File: src/rtl/pipe_stage_regs.sv
// Pipeline register bank for the 5-stage RV32I core: PC, F/D, D/E, E/M and M/W.
// Bubbles inserted by flush or by an invalid D slot are hazard-neutral: rd=0,
// regWrite=0 and resultSrc=00, so they never forward or cause load-use stalls.
// Optional feature macro: PIPE_PERF_CNT_EN enables saturating performance counters
// (retired instructions, fetch-stall cycles, D-flush cycles). Without it, the Po_*
// ports are tied to zero and no counter flops exist.
module pipe_stage_regs #(
  parameter int unsigned     XLEN     = 32,
  parameter logic [XLEN-1:0] RESET_PC = '0,
  parameter int unsigned     CNT_W    = 32
) (
  input  logic            clk,
  input  logic            reset_x,

  // Fetch
  input  logic [XLEN-1:0] Fi_pcNext,
  input  logic [31:0]     Fi_instr,
  output logic [XLEN-1:0] Fo_pc,

  // Hazard unit controls
  input  logic            Fo_stall,
  input  logic            Do_stall,
  input  logic            Do_flush,
  input  logic            Eo_flush,

  // Decode
  output logic [31:0]     Do_instr,
  output logic [XLEN-1:0] Do_pc,
  output logic            Do_valid,
  input  logic [4:0]      Di_rs1,
  input  logic [4:0]      Di_rs2,
  input  logic [4:0]      Di_rd,
  input  logic            Di_regWrite,
  input  logic [1:0]      Di_resultSrc,

  // Execute
  output logic [4:0]      Eo_rs1,
  output logic [4:0]      Eo_rs2,
  output logic [4:0]      Eo_rd,
  output logic            Eo_regWrite,
  output logic [1:0]      Eo_resultSrc,
  output logic [XLEN-1:0] Eo_pc,
  output logic            Eo_valid,

  // Memory
  output logic [4:0]      Mo_rd,
  output logic            Mo_regWrite,
  output logic [1:0]      Mo_resultSrc,
  output logic            Mo_valid,

  // Writeback
  output logic [4:0]      Wo_rd,
  output logic            Wo_regWrite,
  output logic [1:0]      Wo_resultSrc,
  output logic            Wo_valid,

  // Performance counters
  output logic [CNT_W-1:0] Po_retired,
  output logic [CNT_W-1:0] Po_stallCyc,
  output logic [CNT_W-1:0] Po_flushCnt
);

  // addi x0, x0, 0
  localparam logic [31:0] NopInstr = 32'h0000_0013;

  // ---------------------------------------------------------------------------
  // Stage registers
  // ---------------------------------------------------------------------------
  logic [XLEN-1:0] r_f_pc;

  logic [31:0]     r_d_instr;
  logic [XLEN-1:0] r_d_pc;
  logic            r_d_valid;

  logic [4:0]      r_e_rs1;
  logic [4:0]      r_e_rs2;
  logic [4:0]      r_e_rd;
  logic            r_e_reg_write;
  logic [1:0]      r_e_result_src;
  logic [XLEN-1:0] r_e_pc;
  logic            r_e_valid;

  logic [4:0]      r_m_rd;
  logic            r_m_reg_write;
  logic [1:0]      r_m_result_src;
  logic            r_m_valid;

  logic [4:0]      r_w_rd;
  logic            r_w_reg_write;
  logic [1:0]      r_w_result_src;
  logic            r_w_valid;

  // Next-state values for PC, F/D and D/E
  logic [XLEN-1:0] w_f_pc_d;

  logic [31:0]     w_d_instr_d;
  logic [XLEN-1:0] w_d_pc_d;
  logic            w_d_valid_d;

  logic [4:0]      w_e_rs1_d;
  logic [4:0]      w_e_rs2_d;
  logic [4:0]      w_e_rd_d;
  logic            w_e_reg_write_d;
  logic [1:0]      w_e_result_src_d;
  logic [XLEN-1:0] w_e_pc_d;
  logic            w_e_valid_d;

  // ---------------------------------------------------------------------------
  // PC and F/D
  // ---------------------------------------------------------------------------

  // PC advances unless the fetch stage is stalled.
  always_comb begin
    w_f_pc_d = r_f_pc;
    if (!Fo_stall) begin
      w_f_pc_d = Fi_pcNext;
    end
  end

  // F/D next state: flush beats stall beats load.
  always_comb begin
    w_d_instr_d = r_d_instr;
    w_d_pc_d    = r_d_pc;
    w_d_valid_d = r_d_valid;
    if (Do_flush) begin
      w_d_instr_d = NopInstr;
      w_d_pc_d    = '0;
      w_d_valid_d = 1'b0;
    end else if (!Do_stall) begin
      w_d_instr_d = Fi_instr;
      w_d_pc_d    = r_f_pc;
      w_d_valid_d = 1'b1;
    end
  end

  // PC and F/D state registers.
  always_ff @(posedge clk or negedge reset_x) begin
    if (!reset_x) begin
      r_f_pc    <= RESET_PC;
      r_d_instr <= NopInstr;
      r_d_pc    <= '0;
      r_d_valid <= 1'b0;
    end else begin
      r_f_pc    <= w_f_pc_d;
      r_d_instr <= w_d_instr_d;
      r_d_pc    <= w_d_pc_d;
      r_d_valid <= w_d_valid_d;
    end
  end

  // ---------------------------------------------------------------------------
  // D/E
  // ---------------------------------------------------------------------------

  // D/E next state: flush inserts a neutral bubble; an invalid D slot loads with
  // rd/regWrite masked so the NOP's decode cannot look like a register writer.
  always_comb begin
    w_e_rs1_d        = Di_rs1;
    w_e_rs2_d        = Di_rs2;
    w_e_rd_d         = r_d_valid ? Di_rd : 5'd0;
    w_e_reg_write_d  = r_d_valid & Di_regWrite;
    w_e_result_src_d = Di_resultSrc;
    w_e_pc_d         = r_d_pc;
    w_e_valid_d      = r_d_valid;
    if (Eo_flush) begin
      w_e_rs1_d        = 5'd0;
      w_e_rs2_d        = 5'd0;
      w_e_rd_d         = 5'd0;
      w_e_reg_write_d  = 1'b0;
      w_e_result_src_d = 2'b00;
      w_e_pc_d         = '0;
      w_e_valid_d      = 1'b0;
    end
  end

  // D/E state register; E has no stall, a load-use stall bubbles E instead.
  always_ff @(posedge clk or negedge reset_x) begin
    if (!reset_x) begin
      r_e_rs1        <= 5'd0;
      r_e_rs2        <= 5'd0;
      r_e_rd         <= 5'd0;
      r_e_reg_write  <= 1'b0;
      r_e_result_src <= 2'b00;
      r_e_pc         <= '0;
      r_e_valid      <= 1'b0;
    end else begin
      r_e_rs1        <= w_e_rs1_d;
      r_e_rs2        <= w_e_rs2_d;
      r_e_rd         <= w_e_rd_d;
      r_e_reg_write  <= w_e_reg_write_d;
      r_e_result_src <= w_e_result_src_d;
      r_e_pc         <= w_e_pc_d;
      r_e_valid      <= w_e_valid_d;
    end
  end

  // ---------------------------------------------------------------------------
  // E/M and M/W
  // ---------------------------------------------------------------------------

  // E/M and M/W advance every cycle; a branch resolving in E still reaches M.
  always_ff @(posedge clk or negedge reset_x) begin
    if (!reset_x) begin
      r_m_rd         <= 5'd0;
      r_m_reg_write  <= 1'b0;
      r_m_result_src <= 2'b00;
      r_m_valid      <= 1'b0;
      r_w_rd         <= 5'd0;
      r_w_reg_write  <= 1'b0;
      r_w_result_src <= 2'b00;
      r_w_valid      <= 1'b0;
    end else begin
      r_m_rd         <= r_e_rd;
      r_m_reg_write  <= r_e_reg_write;
      r_m_result_src <= r_e_result_src;
      r_m_valid      <= r_e_valid;
      r_w_rd         <= r_m_rd;
      r_w_reg_write  <= r_m_reg_write;
      r_w_result_src <= r_m_result_src;
      r_w_valid      <= r_m_valid;
    end
  end

  // ---------------------------------------------------------------------------
  // Performance counters
  // ---------------------------------------------------------------------------
`ifdef PIPE_PERF_CNT_EN
  logic [CNT_W-1:0] r_retired;
  logic [CNT_W-1:0] r_stall_cyc;
  logic [CNT_W-1:0] r_flush_cnt;

  // Saturating event counters; they stick at all-ones rather than wrap.
  always_ff @(posedge clk or negedge reset_x) begin
    if (!reset_x) begin
      r_retired   <= '0;
      r_stall_cyc <= '0;
      r_flush_cnt <= '0;
    end else begin
      if (r_w_valid && (r_retired != '1)) begin
        r_retired <= r_retired + CNT_W'(1);
      end
      if (Fo_stall && (r_stall_cyc != '1)) begin
        r_stall_cyc <= r_stall_cyc + CNT_W'(1);
      end
      if (Do_flush && (r_flush_cnt != '1)) begin
        r_flush_cnt <= r_flush_cnt + CNT_W'(1);
      end
    end
  end

  assign Po_retired  = r_retired;
  assign Po_stallCyc = r_stall_cyc;
  assign Po_flushCnt = r_flush_cnt;
`else
  assign Po_retired  = '0;
  assign Po_stallCyc = '0;
  assign Po_flushCnt = '0;
`endif

  // ---------------------------------------------------------------------------
  // Outputs (all straight from flops)
  // ---------------------------------------------------------------------------
  assign Fo_pc        = r_f_pc;

  assign Do_instr     = r_d_instr;
  assign Do_pc        = r_d_pc;
  assign Do_valid     = r_d_valid;

  assign Eo_rs1       = r_e_rs1;
  assign Eo_rs2       = r_e_rs2;
  assign Eo_rd        = r_e_rd;
  assign Eo_regWrite  = r_e_reg_write;
  assign Eo_resultSrc = r_e_result_src;
  assign Eo_pc        = r_e_pc;
  assign Eo_valid     = r_e_valid;

  assign Mo_rd        = r_m_rd;
  assign Mo_regWrite  = r_m_reg_write;
  assign Mo_resultSrc = r_m_result_src;
  assign Mo_valid     = r_m_valid;

  assign Wo_rd        = r_w_rd;
  assign Wo_regWrite  = r_w_reg_write;
  assign Wo_resultSrc = r_w_result_src;
  assign Wo_valid     = r_w_valid;

endmodule

File: config.mk
export PLATFORM = asap7
export DESIGN_NAME = pipe_stage_regs
export DESIGN_NICKNAME = d
export VERILOG_FILES = /design/src/rtl/pipe_stage_regs.sv
export SDC_FILE = /design/constraint.sdc
export NUM_CORES = 1
export LEC_CHECK = 0
export BUFFER_PORTS_ARGS = -buffer_cell BUFx2_ASAP7_75t_R
export CAP_MARGIN = 15
export CORE_MARGIN = 1
export CORE_UTILIZATION = 35
export CORNER = TC
export DETAILED_ROUTE_END_ITERATION = 10
export GPL_TIMING_DRIVEN = 0
export HOLD_SLACK_MARGIN = 12.0
export SKIP_LAST_GASP = 1
export SLEW_MARGIN = 20
export SYNTH_ARGS = -nofsm -noshare
export SYNTH_HDL_FRONTEND = slang
export SYNTH_SLANG_ARGS = --single-unit
File: constraint.sdc
# times in ps, capacitances in fF
create_clock -name clk -period 120 [get_ports clk]
set_clock_uncertainty 5 [all_clocks]
set_input_delay 6 -clock clk [delete_from_list [all_inputs] [get_ports clk]]
set_output_delay 6 -clock clk [all_outputs]
set_load 0.5 [all_outputs]
=== Yosys cells after proc, flatten, opt, wreduce, memory -nomap -nowiden ===
Cells that the tools add are included.

* Bits in registers: 166
* Bits of input ports: 88

* Eq/ne operators: 1
* Muxes and demuxes: 14
* Bitwise logic cells: 1

{| class="wikitable"
|+ Operators by type and width
! operator !! count
|-
| 32-bit 2-to-1 mux || 5
|-
| 5-bit 2-to-1 mux || 4
|-
| 1-bit 2-to-1 mux || 4
|-
| 2-bit 2-to-1 mux || 1
|-
| 2-bit by 1-bit inequality test with 1-bit output (second input constant) || 1
|-
| 1-bit AND || 1
|}

=== Longest topological paths before layout ===
Gate-level depths: netlist (run 1).

* Depth after elaboration: 2
* Mapped depth: 5
* Gate-level depth less buffers: 3

=== Worst setup path after synthesis (run 1) ===
Ideal clock, no wire load.

* Path type: flip-flop to flip-flop
* From: register, netlist name Do_pc[10]
* To: register r_d_pc[10] (netlist: Do_pc[10])
* Library setup time: 19.6 ps
* Arrival time: 109.5 ps
* Slack: -14.1 ps
* Cell stages (with the launch flop): 3
* Path buffers: 0
* Clock period less this slack: 134.1 ps
* Cell sequence: DFFASRHQNx1 > NAND2x1 > OA211x2

{| class="wikitable"
|+ RTL lines
! item !! line !! RTL
|-
| end signal: assignment || 146 || <nowiki>r_d_pc <= w_d_pc_d;</nowiki>
|-
| end: declaration || 72 || <nowiki>logic [XLEN-1:0] r_d_pc;</nowiki>
|}

=== Final worst setup path (run 1) ===
* From: register r_d_pc[29] (netlist: Do_pc[29])
* To: output port Do_pc[29]

{| class="wikitable"
|+ RTL lines
! item !! line !! RTL
|-
| end: declaration || 28 || <nowiki>output logic [XLEN-1:0] Do_pc,</nowiki>
|}

No word-level cell between the ends.

==> results_dict.tcl, run 1 <==
set metrics [dict create \
    synthSimpleGateAreaFrac_pct 14.77 \
    crit_slowest_cell "DFFASRHQNx1" \
    r2r-start "Do_valid" \
    required_ps 109 \
    synthAdderAreaFrac_pct 0 \
    die_w_um 19.43 \
    rows 64 \
    initial_core_util_pct 35.41 \
    hold_viol 0 \
    grt_start_max_net_pins 61 \
    crit_path_end_kind "output pin" \
    critPathTopFamily "flip-flops" \
    drcViolationCount 0 \
    placed_area_um2 140.7 \
    cts_sinks 166 \
    clk_pin_slew_ps 18 \
    worst_r2r_path_depth 3 \
    synth_warnings 1 \
    hold_start "Di_rs2[1]" \
    yosysUniqueCellTypes 18 \
    synth_flop_cell "DFFASRHQNx1" \
    synth_comb_area_leader "buffers and inverters" \
    clk_latency_ps 86 \
    clockRootBuffer "BUFx4" \
    grt_overflow_total 0 \
    synth-xor-area-share_pct 0 \
    critPathMaxStageDelay_ps 70 \
    syn_inst 741 \
    max_cap_viol_count 0 \
    ys_seq_area_share_pct 59.15 \
    drv_slew 0 \
    ys_seq_elements 166 \
    coreArea_um2 300.5 \
    setup_viol 346 \
    drive_gt1_share_pct 62.75 \
    dpl.hpwl_mm 1.928 \
    crit_fanout 3 \
    port_buffers 251 \
    grt_pass1_wl_mm 4.459 \
    cts_buffers 17 \
    rsz0062_at_grt "yes" \
    finalHoldWorstSlack_ps 17.09 \
    dr.pass1.iters 3 \
    tightest_slew_ps 225.9 \
    max_freq_mhz 5005 \
    layout_common_cells "BUFx2 (604), BUFx3 (248), DFFASRHQNx1 (166), TIEHIx1 (166), INVx1 (145)" \
    ir_drop_v 0.01108 \
    die_y_um 19.43 \
    cp-start-kind "register" \
    drt_iter0_drc 189 \
    ff_latch_area_um2 62.93 \
    fin_crit_ps 199.8 \
    cts_buffer_depth 2 \
    grt_pass1_vias 9021 \
    fin_ws_ps -79.79 \
    hold_depth 7 \
    synth_compound_area_share_pct 9.264 \
    leakage_nw 156.3 \
    finalNetCount 1860 \
    worst_ep_arrival_time_ps 189 \
    multi_input_area_um2 26.45 \
    vias 9614 \
    tritoncts "built" \
    layout_commonest_cell "BUFx2" \
    drt_wl_total_mm 2.978 \
    grtUsageTotal_pct 9.237 \
    ant_nets 0 \
    gp_congestion 0.5325 \
    io_pins 350 \
    syn_avg_cell_area_um2 0.1436 \
    dieArea_um2 377.7 \
    vias_per_cell 5.026 \
    fin_util_pct 62.61 \
    syn_area_um2 106.4 \
    relSlewSlack_pct 29.40 \
    areaGrowthSynthToFinish_pct 76.83 \
    synthArstFlopShare_pct 100.0 \
    timing_worst_setup_path_type "reg2out" \
    wire_per_inst_um 1.557 \
    fill_cells 1554 \
    min_period_over_period_pct 166.5 \
    fin_area_um2 188.1 \
    antenna_cells 0 \
    powerDensity_mw_per_mm2 19500 \
    r2r_slack_ps -35 \
    path_cells "INVx1, BUFx3" \
    min_to "Eo_rs2[1]" \
    htree_levels 4 \
    hp-class "in2reg" \
    outcome "complete, but fails checks" \
    r2r_end "Eo_rd[1]" \
    crit_buf_inv 2 \
    violations "setup timing" \
]
==> tightest hold or removal path: stages <==
cell,delay (ps)
BUFx2,15
BUFx2,17
BUFx2,17
BUFx2,17
BUFx2,17
AND2x2,17
BUFx2,17
==> cell usage after synthesis (2+ instances only) <==
master,number,area (µm²)
DFFASRHQNx1,166,62.93
AND2x2,108,9.448
BUFx12f,2,0.5249
BUFx3,6,0.5249
INVx1,168,7.348
OA211x2,32,3.732
NAND2x1,35,3.062
OA21x2,30,3.062
BUFx6f,8,1.166
OR2x2,3,0.2624
NOR2x1,32,2.799
BUFx2,111,8.092
AO21x1,35,3.062
==> per-stage QoR <==
stage,TNS (ps),std cells,setup WS [ps],power (W)
4_1_cts,-14010,1807,-84.92,0.003587
5_1_grt,-15813,1913,-88.85,0.003782
3_5_place_dp,-4066,1382,-31.34,0.001914
3_3_place_gp,-34357,1380,-311.4,0.001903
2_1_floorplan,-689.9,1001,-10.28,0.001665
6_report,-13973,1913,-79.79,0.003668
==> layer usage <==
layer | up-vias | wire, µm | track usage (%)
M1 | 3864 | - | -
M2 | 4917 | 1007 | 18.34
M7 | - | 0 | 0
M3 | 618 | 1542 | 20.09
M6 | 0 | 0 | 0
M4 | 215 | 261 | 3.186
M5 | 0 | 167 | 3.382
==> how the worst max path moves through the flow <==
stage / start / depth (start not counted) / endpoint
floorplan: Do_pc[0] / 2 / Do_pc[0]
global placement: reset_x / 1 / Do_instr[0]
detailed placement: reset_x / 3 / Eo_rs2[1]
CTS: Do_pc[29] / 2 / Do_pc[29]
global route: Do_pc[29] / 2 / Do_pc[29]
finish: Do_pc[29] / 2 / Do_pc[29]
==> state kept, by name (all words and copies together) (netlist names) <==
register      flops
Do_valid          1
Do_pc            32
Eo_rs1            5
Mo_regWrite       1
Eo_regWrite       1
Wo_rd             5
Wo_valid          1
Wo_resultSrc      2
Mo_rd             5
Do_instr         32
Eo_valid          1
Eo_rs2            5
Mo_valid          1
Eo_pc            32
Eo_resultSrc      2
Wo_regWrite       1
Eo_rd             5
Mo_resultSrc      2
Fo_pc            32
==> layout make-up <==
| class | count | share of cell area [%] |
|---|---|---|
| Inverter | 170 | 4.162 |
| Clock buffer | 20 | 2.031 |
| Multi-Input combinational cell | 276 | 14.06 |
| Sequential cell | 166 | 33.45 |
| Tie cell | 262 | 6.092 |
| Clock inverter | 12 | 0.7208 |
| Tap cell | 128 | 1.984 |
| Timing Repair Buffer | 752 | 32.02 |
| Buffer | 127 | 5.479 |
==> timing repair <==
item,in CTS,in global routing
hold buffers,302,107
hold endpoints to repair,264,99
resized for setup,177,41
endpoints found under the setup margin,270,304
pin swaps,12,11
setup buffers,92,24
==> power breakdown <==
part / internal (W) / total, W / leakage, nW / switching (W)
Clock: 0.000707 / 0.00139 / 7.04 / 0.000679
Sequential: 0.00123 / 0.00127 / 26.3 / 0.0000409
Combinational: 0.000614 / 0.00102 / 123 / 0.000401
Total: 0.00255 / 0.00367 / 156 / 0.00112
==> logic make-up (layout without fill, tap and decap cells) <==
group,after synthesis,in the layout
buffers and inverters,297,1081
and+or+nand+nor,179,179
DFF,166,166
AOI/OAI and AO/OA,97,97
other,2,262
Note: power is estimated with default switching activity, not from simulation.
==> run 2: changes to the inputs <==
--- a/config.mk
+++ b/config.mk
@@ -5,6 +5,7 @@
 export SDC_FILE = /design/constraint.sdc
 export NUM_CORES = 1
 export LEC_CHECK = 0
+export ABC_AREA = 1
 export BUFFER_PORTS_ARGS = -buffer_cell BUFx2_ASAP7_75t_R
 export CAP_MARGIN = 15
 export CORE_MARGIN = 1
==> results_dict.tcl, run 2 <==
set metrics [dict create \
    outcome "complete, but fails checks" \
    violations "setup timing" \
    vias 10530 \
    yosys.area.top_type "DFFASRHQNx1" \
    highest_layer "M5" \
    grt_start_max_net_pins 65 \
    tightest_slew_ps 122.9 \
    grt_pass1_vias 10180 \
    max_freq_mhz 4959 \
    drcViolationCount 0 \
    relSlewSlack_pct 61.58 \
    drt_iter0_drc 143 \
    fin_area_um2 207.5 \
    routed-wl-m4_um 280 \
    synth_flop_cell "DFFASRHQNx1" \
    synthArstFlopShare_pct 100.0 \
    worst_ep_arrival_time_ps 191 \
    fin_crit_ps 201.6 \
    r2r_end "Do_pc[15]" \
    die_w_um 20.02 \
    io_pins 350 \
    clk_pin_slew_ps 19 \
    gp_congestion 0.5503 \
    crit_slowest_cell "DFFASRHQNx1" \
    cts_buffers 17 \
    min_period_over_period_pct 168.0 \
    antenna_cells 0 \
    r2r_slack_ps -32 \
    fin_ws_ps -81.63 \
    dp.cells 1418 \
    min_to "Eo_pc[31]" \
    fin_cells 2052 \
    r2r-start "Fo_pc[15]" \
    synth_area_leaders "DFFASRHQNx1 (55%), NAND2x1 (9.9%), BUFx2 (6.7%)" \
    required_ps 109 \
    finalNetCount 1995 \
    drt_wl_total_mm 3.428 \
    hp-class "in2reg" \
    wl_m3_mm 1.836 \
    layout_commonest_cell "BUFx2" \
    areaGrowthSynthToFinish_pct 82.47 \
    cp-start-kind "register" \
    hold_start "Eo_flush" \
    syn_avg_cell_area_um2 0.1467 \
    tritoncts "built" \
    powerDensity_mw_per_mm2 18690 \
    worst_r2r_path_depth 4 \
    path_cells "INVx1, BUFx3" \
    leakage_nw 170.7 \
    ir_drop_v 0.008144 \
    grt_pass1_wl_mm 4.974 \
    cts_buffer_depth 2 \
    yosysTopAreaCellShare_pct 55.35 \
    m2_length_mm 1.139 \
    syn_area_um2 113.7 \
    fin_util_pct 64.74 \
    rows 66 \
    setup_viol 291 \
    crit_fanout 2 \
    port_buffers 249 \
    dieArea_um2 400.9 \
    synth_warnings 1 \
    vias_per_cell 5.130 \
    initial_core_util_pct 35.48 \
    critPathMaxStageDelay_ps 63 \
    ys_seq_area_share_pct 55.35 \
    coreArea_um2 320.4 \
    hold_depth 6 \
    max_cap_viol_count 0 \
    crit_path_end_kind "output pin" \
    layout_common_cells "BUFx2 (625), BUFx3 (333), DFFASRHQNx1 (166), TIEHIx1 (166), INVx1 (147)" \
    die_y_um 20.02 \
    synth.most_common_cell "INVx1" \
    tns_ps -13934 \
    clockRootBuffer "BUFx4" \
    syn_inst 775 \
    placed_area_um2 148.5 \
    synth_common_cells "INVx1 (167), DFFASRHQNx1 (166), NAND2x1 (129)" \
    clk_latency_ps 86 \
    dpl.hpwl_mm 2.002 \
    dr.pass1.iters 3 \
    drv_slew 0 \
    htree_levels 4 \
    rsz0062_at_grt "yes" \
    wire_per_inst_um 1.671 \
    grtUsageTotal_pct 9.683 \
    hold_viol 0 \
    timing_worst_setup_path_type "reg2out" \
    ys_seq_elements 166 \
    cts_sinks 166 \
    drive_gt1_share_pct 60.42 \
    yosysUniqueCellTypes 21 \
    ant_nets 0 \
    grt_overflow_total 0 \
]
run 2: cell type report:
cell class | count | area, µm²
Buffer | 129 | 11.34
Clock buffer | 18 | 3.441
Clock inverter | 14 | 2.479
Fill cell | 1525 | 113.0
Inverter | 169 | 7.786
Multi-Input combinational cell | 309 | 36.20
Sequential cell | 166 | 62.93
Tap cell | 132 | 3.849
Tie cell | 262 | 11.46
Timing Repair Buffer | 853 | 67.97
run 2: how the worst max path moves through the flow:
stage          depth (start not counted)  slack, ps           to     start
3_3_place_gp                           1       -330  Do_instr[1]   reset_x
2_1_floorplan                          2        -12     Eo_rd[0]  Do_valid
6_report                               2        -82     Fo_pc[4]  Fo_pc[4]
3_5_place_dp                           5        -24    Do_pc[26]  Do_flush
5_1_grt                                2        -92     Do_pc[1]  Do_pc[1]
4_1_cts                                2        -89     Do_pc[3]  Do_pc[3]
run 2: cell families (layout without fill, tap and decap cells):
family / after synthesis / after routing / share of synthesized area, %
other cells: 2 / 262 / 0.07694
simple gates: 244 / 244 / 22.16
buf+inv: 298 / 1183 / 16.18
compound gates: 65 / 65 / 6.232
flops: 166 / 166 / 55.35
run 2: through the flow:
stage	setup WS (ps)	hold WS, ps	total power (W)
final	-81.63	14.86	0.003877
after global routing	-92.47	11.76	0.004004
after CTS	-88.82	-34.86	0.003790
after detailed placement	-24.23	10.22	0.001999
after global placement	-329.6	23.59	0.001987
after floorplan	-12.30	-25.67	0.001742
run 2: repair_timing:
| item | in CTS | in global routing |
|---|---|---|
| hold buffers | 325 | 114 |
| setup buffers | 180 | 87 |
| resized for setup | 205 | 30 |
| hold endpoints to repair | 314 | 87 |
| setup endpoints to repair | 248 | 293 |
| pin swaps | 32 | 53 |
run 2: power breakdown:
group          internal, W  switching (W)  total, W
registers          0.00125      0.0000499   0.00130
clock network     0.000662       0.000723   0.00138
logic             0.000671       0.000519   0.00119
total              0.00259        0.00129   0.00388
run 2: per-layer routing:
layer,global-route usage (%),up-vias
M1,-,4119
M2,18.97,5574
M3,21.35,626
M4,3.571,207
M5,3.202,0
M6,0,0
M7,0,-
run 2: critical path, delay by kind of cell (launching register included):
family | cells | cell delay, ps
buffers and inverters | 2 | 40
flip-flops | 1 | 63
==> run 3: changes to the inputs <==
--- a/config.mk
+++ b/config.mk
@@ -9,7 +9,7 @@
 export BUFFER_PORTS_ARGS = -buffer_cell BUFx2_ASAP7_75t_R
 export CAP_MARGIN = 15
 export CORE_MARGIN = 1
-export CORE_UTILIZATION = 35
+export CORE_UTILIZATION = 30
 export CORNER = TC
 export DETAILED_ROUTE_END_ITERATION = 10
 export GPL_TIMING_DRIVEN = 0
==> results_dict.tcl, run 3 (same netlist as run 2, synthesis figures left out) <==
set metrics [dict create \
    rows 71 \
    clk_pin_slew_ps 17 \
    htree_levels 4 \
    cts_buffer_depth 2 \
    timing_worst_setup_path_type "reg2out" \
    layout_common_cells "BUFx2 (640), BUFx3 (336), DFFASRHQNx1 (166), TIEHIx1 (166), INVx1 (140)" \
    grtUsageTotal_pct 8.408 \
    drt_wl_total_mm 3.483 \
    multi_input_area_um2 35.88 \
    routed-wl-m4_um 366 \
    required_ps 109 \
    drt_iter0_drc 148 \
    fin_area_um2 210.5 \
    hold_viol 0 \
    max_cap_viol_count 0 \
    rsz0062_at_grt "yes" \
    wl_m3_mm 1.801 \
    die_y_um 21.47 \
    placed_area_um2 149.2 \
    cp-start-kind "register" \
    port_buffers 249 \
    powerDensity_mw_per_mm2 18990 \
    die_w_um 21.47 \
    tns_ps -14420 \
    crit_path_end_kind "output pin" \
    cts_buffers 17 \
    vias_per_cell 5.099 \
    wire_per_inst_um 1.669 \
    coreArea_um2 372.7 \
    gp_congestion 0.5392 \
    tightest_slew_ps 125.3 \
    worst_ep_arrival_time_ps 190 \
    drive_gt1_share_pct 61.13 \
    ir_drop_v 0.008948 \
    finalNetCount 2020 \
    drv_slew 0 \
    layout_commonest_cell "BUFx2" \
    relSlewSlack_pct 60.84 \
    grt_pass1_wl_mm 4.895 \
    min_period_over_period_pct 167.9 \
    tritoncts "built" \
    setup_viol 342 \
    ff_latch_area_um2 62.93 \
    leakage_nw 175.7 \
    hp-class "in2async" \
    clockRootBuffer "BUFx4" \
    initial_core_util_pct 30.51 \
    m2_length_mm 1.122 \
    fill_cells 1726 \
    grt_start_max_net_pins 57 \
    io_pins 350 \
    dieArea_um2 460.8 \
    areaGrowthSynthToFinish_pct 85.15 \
    grt_pass1_vias 10090 \
    antenna_cells 0 \
    violations "setup timing" \
    max_freq_mhz 4964 \
    drcViolationCount 0 \
    clk_latency_ps 87 \
    dpl.hpwl_mm 2.119 \
    fin_ws_ps -81.45 \
    grt_overflow_total 0 \
    fin_crit_ps 201.4 \
    dr.pass1.iters 4 \
    ant_nets 0 \
    vias 10640 \
    cts_sinks 166 \
    outcome "complete, but fails checks" \
    crit_fanout 2 \
]
run 3: cell count changes in the layout (fill, tap and decap cells not counted), moves of 2 or more:
cell / change
INVx1: -7
BUFx16f: +3
NAND3x2: -2
BUFx2: +15
NAND3x1: +2
BUFx6f: +2
INVx2: +7
BUFx10: +4
BUFx3: +3
CKINVDCx5p33: -2
INVx5: -2
run 3: stage by stage:
step / power, W / instances / setup slack (ps) / utilization [%] / hold slack (ps)
2_1_floorplan: 0.001742 / 1035 / -12.30 / - / -25.67
3_3_place_gp: 0.001990 / 1426 / -325.3 / 39.68 / 23.59
3_5_place_dp: 0.002006 / 1429 / -24.58 / 40.05 / -1.148
4_1_cts: 0.003892 / 1932 / -89.10 / 52.72 / -36.68
5_1_grt: 0.004139 / 2087 / -94.44 / 56.49 / 11.69
6_report: 0.003998 / 2087 / -81.45 / 56.49 / 18.00
run 3: what timing repair did:
| item | in CTS | in global routing |
|---|---|---|
| pin swaps | 33 | 54 |
| setup buffers | 162 | 74 |
| endpoints found under the hold margin | 314 | 148 |
| gates cloned | 0 | 3 |
| hold buffers | 324 | 133 |
| gates resized for setup | 215 | 25 |
| setup endpoints to repair | 245 | 340 |
run 3: path summary, 6_finish.rpt:
path,depth (start not counted),to,from,slack [ps]
worst max-delay path,2,Fo_pc[2],Fo_pc[2],-81
worst min register to register,1,Wo_rd[4],Mo_rd[4],40
min in group clk,7,Eo_rs2[4],Di_rs2[4],18
max in group asynchronous,8,Do_pc[26],reset_x,-14
worst max register to register,3,Eo_rd[1],Do_valid,-32
worst min-delay path,7,Do_instr[3],reset_x,18
run 3: power by group:
| group | internal [W] | switching [W] |
|---|---|---|
| clock network | 0.000797 | 0.000677 |
| logic | 0.000698 | 0.000521 |
| registers | 0.00125 | 0.0000505 |
run 3: final cells by class:
type	instances	area share, %
buffer	129	5.389
sequential	166	29.89
clock buffer	22	2.071
tie	262	5.444
timing repair buffer	878	33.77
clock inverter	10	0.6718
multi-input combinational	309	17.05
tap	142	1.967
inverter	169	3.747
run 3: routing by layer:
layer  global-route usage [%]  share of wire [%]  up-vias
M2                      16.01                 32     5568
M1                          -                  -     4172
M3                      17.81                 52      682
M6                          0                  0        0
M4                      3.865                 11      219
M7                          0                  0        -
M5                      3.450                5.5        0
run 3: critical path, cell delays in order, from the launching register on:
cell	delay (ps)
DFFASRHQNx1	66
INVx1	19
BUFx3	20
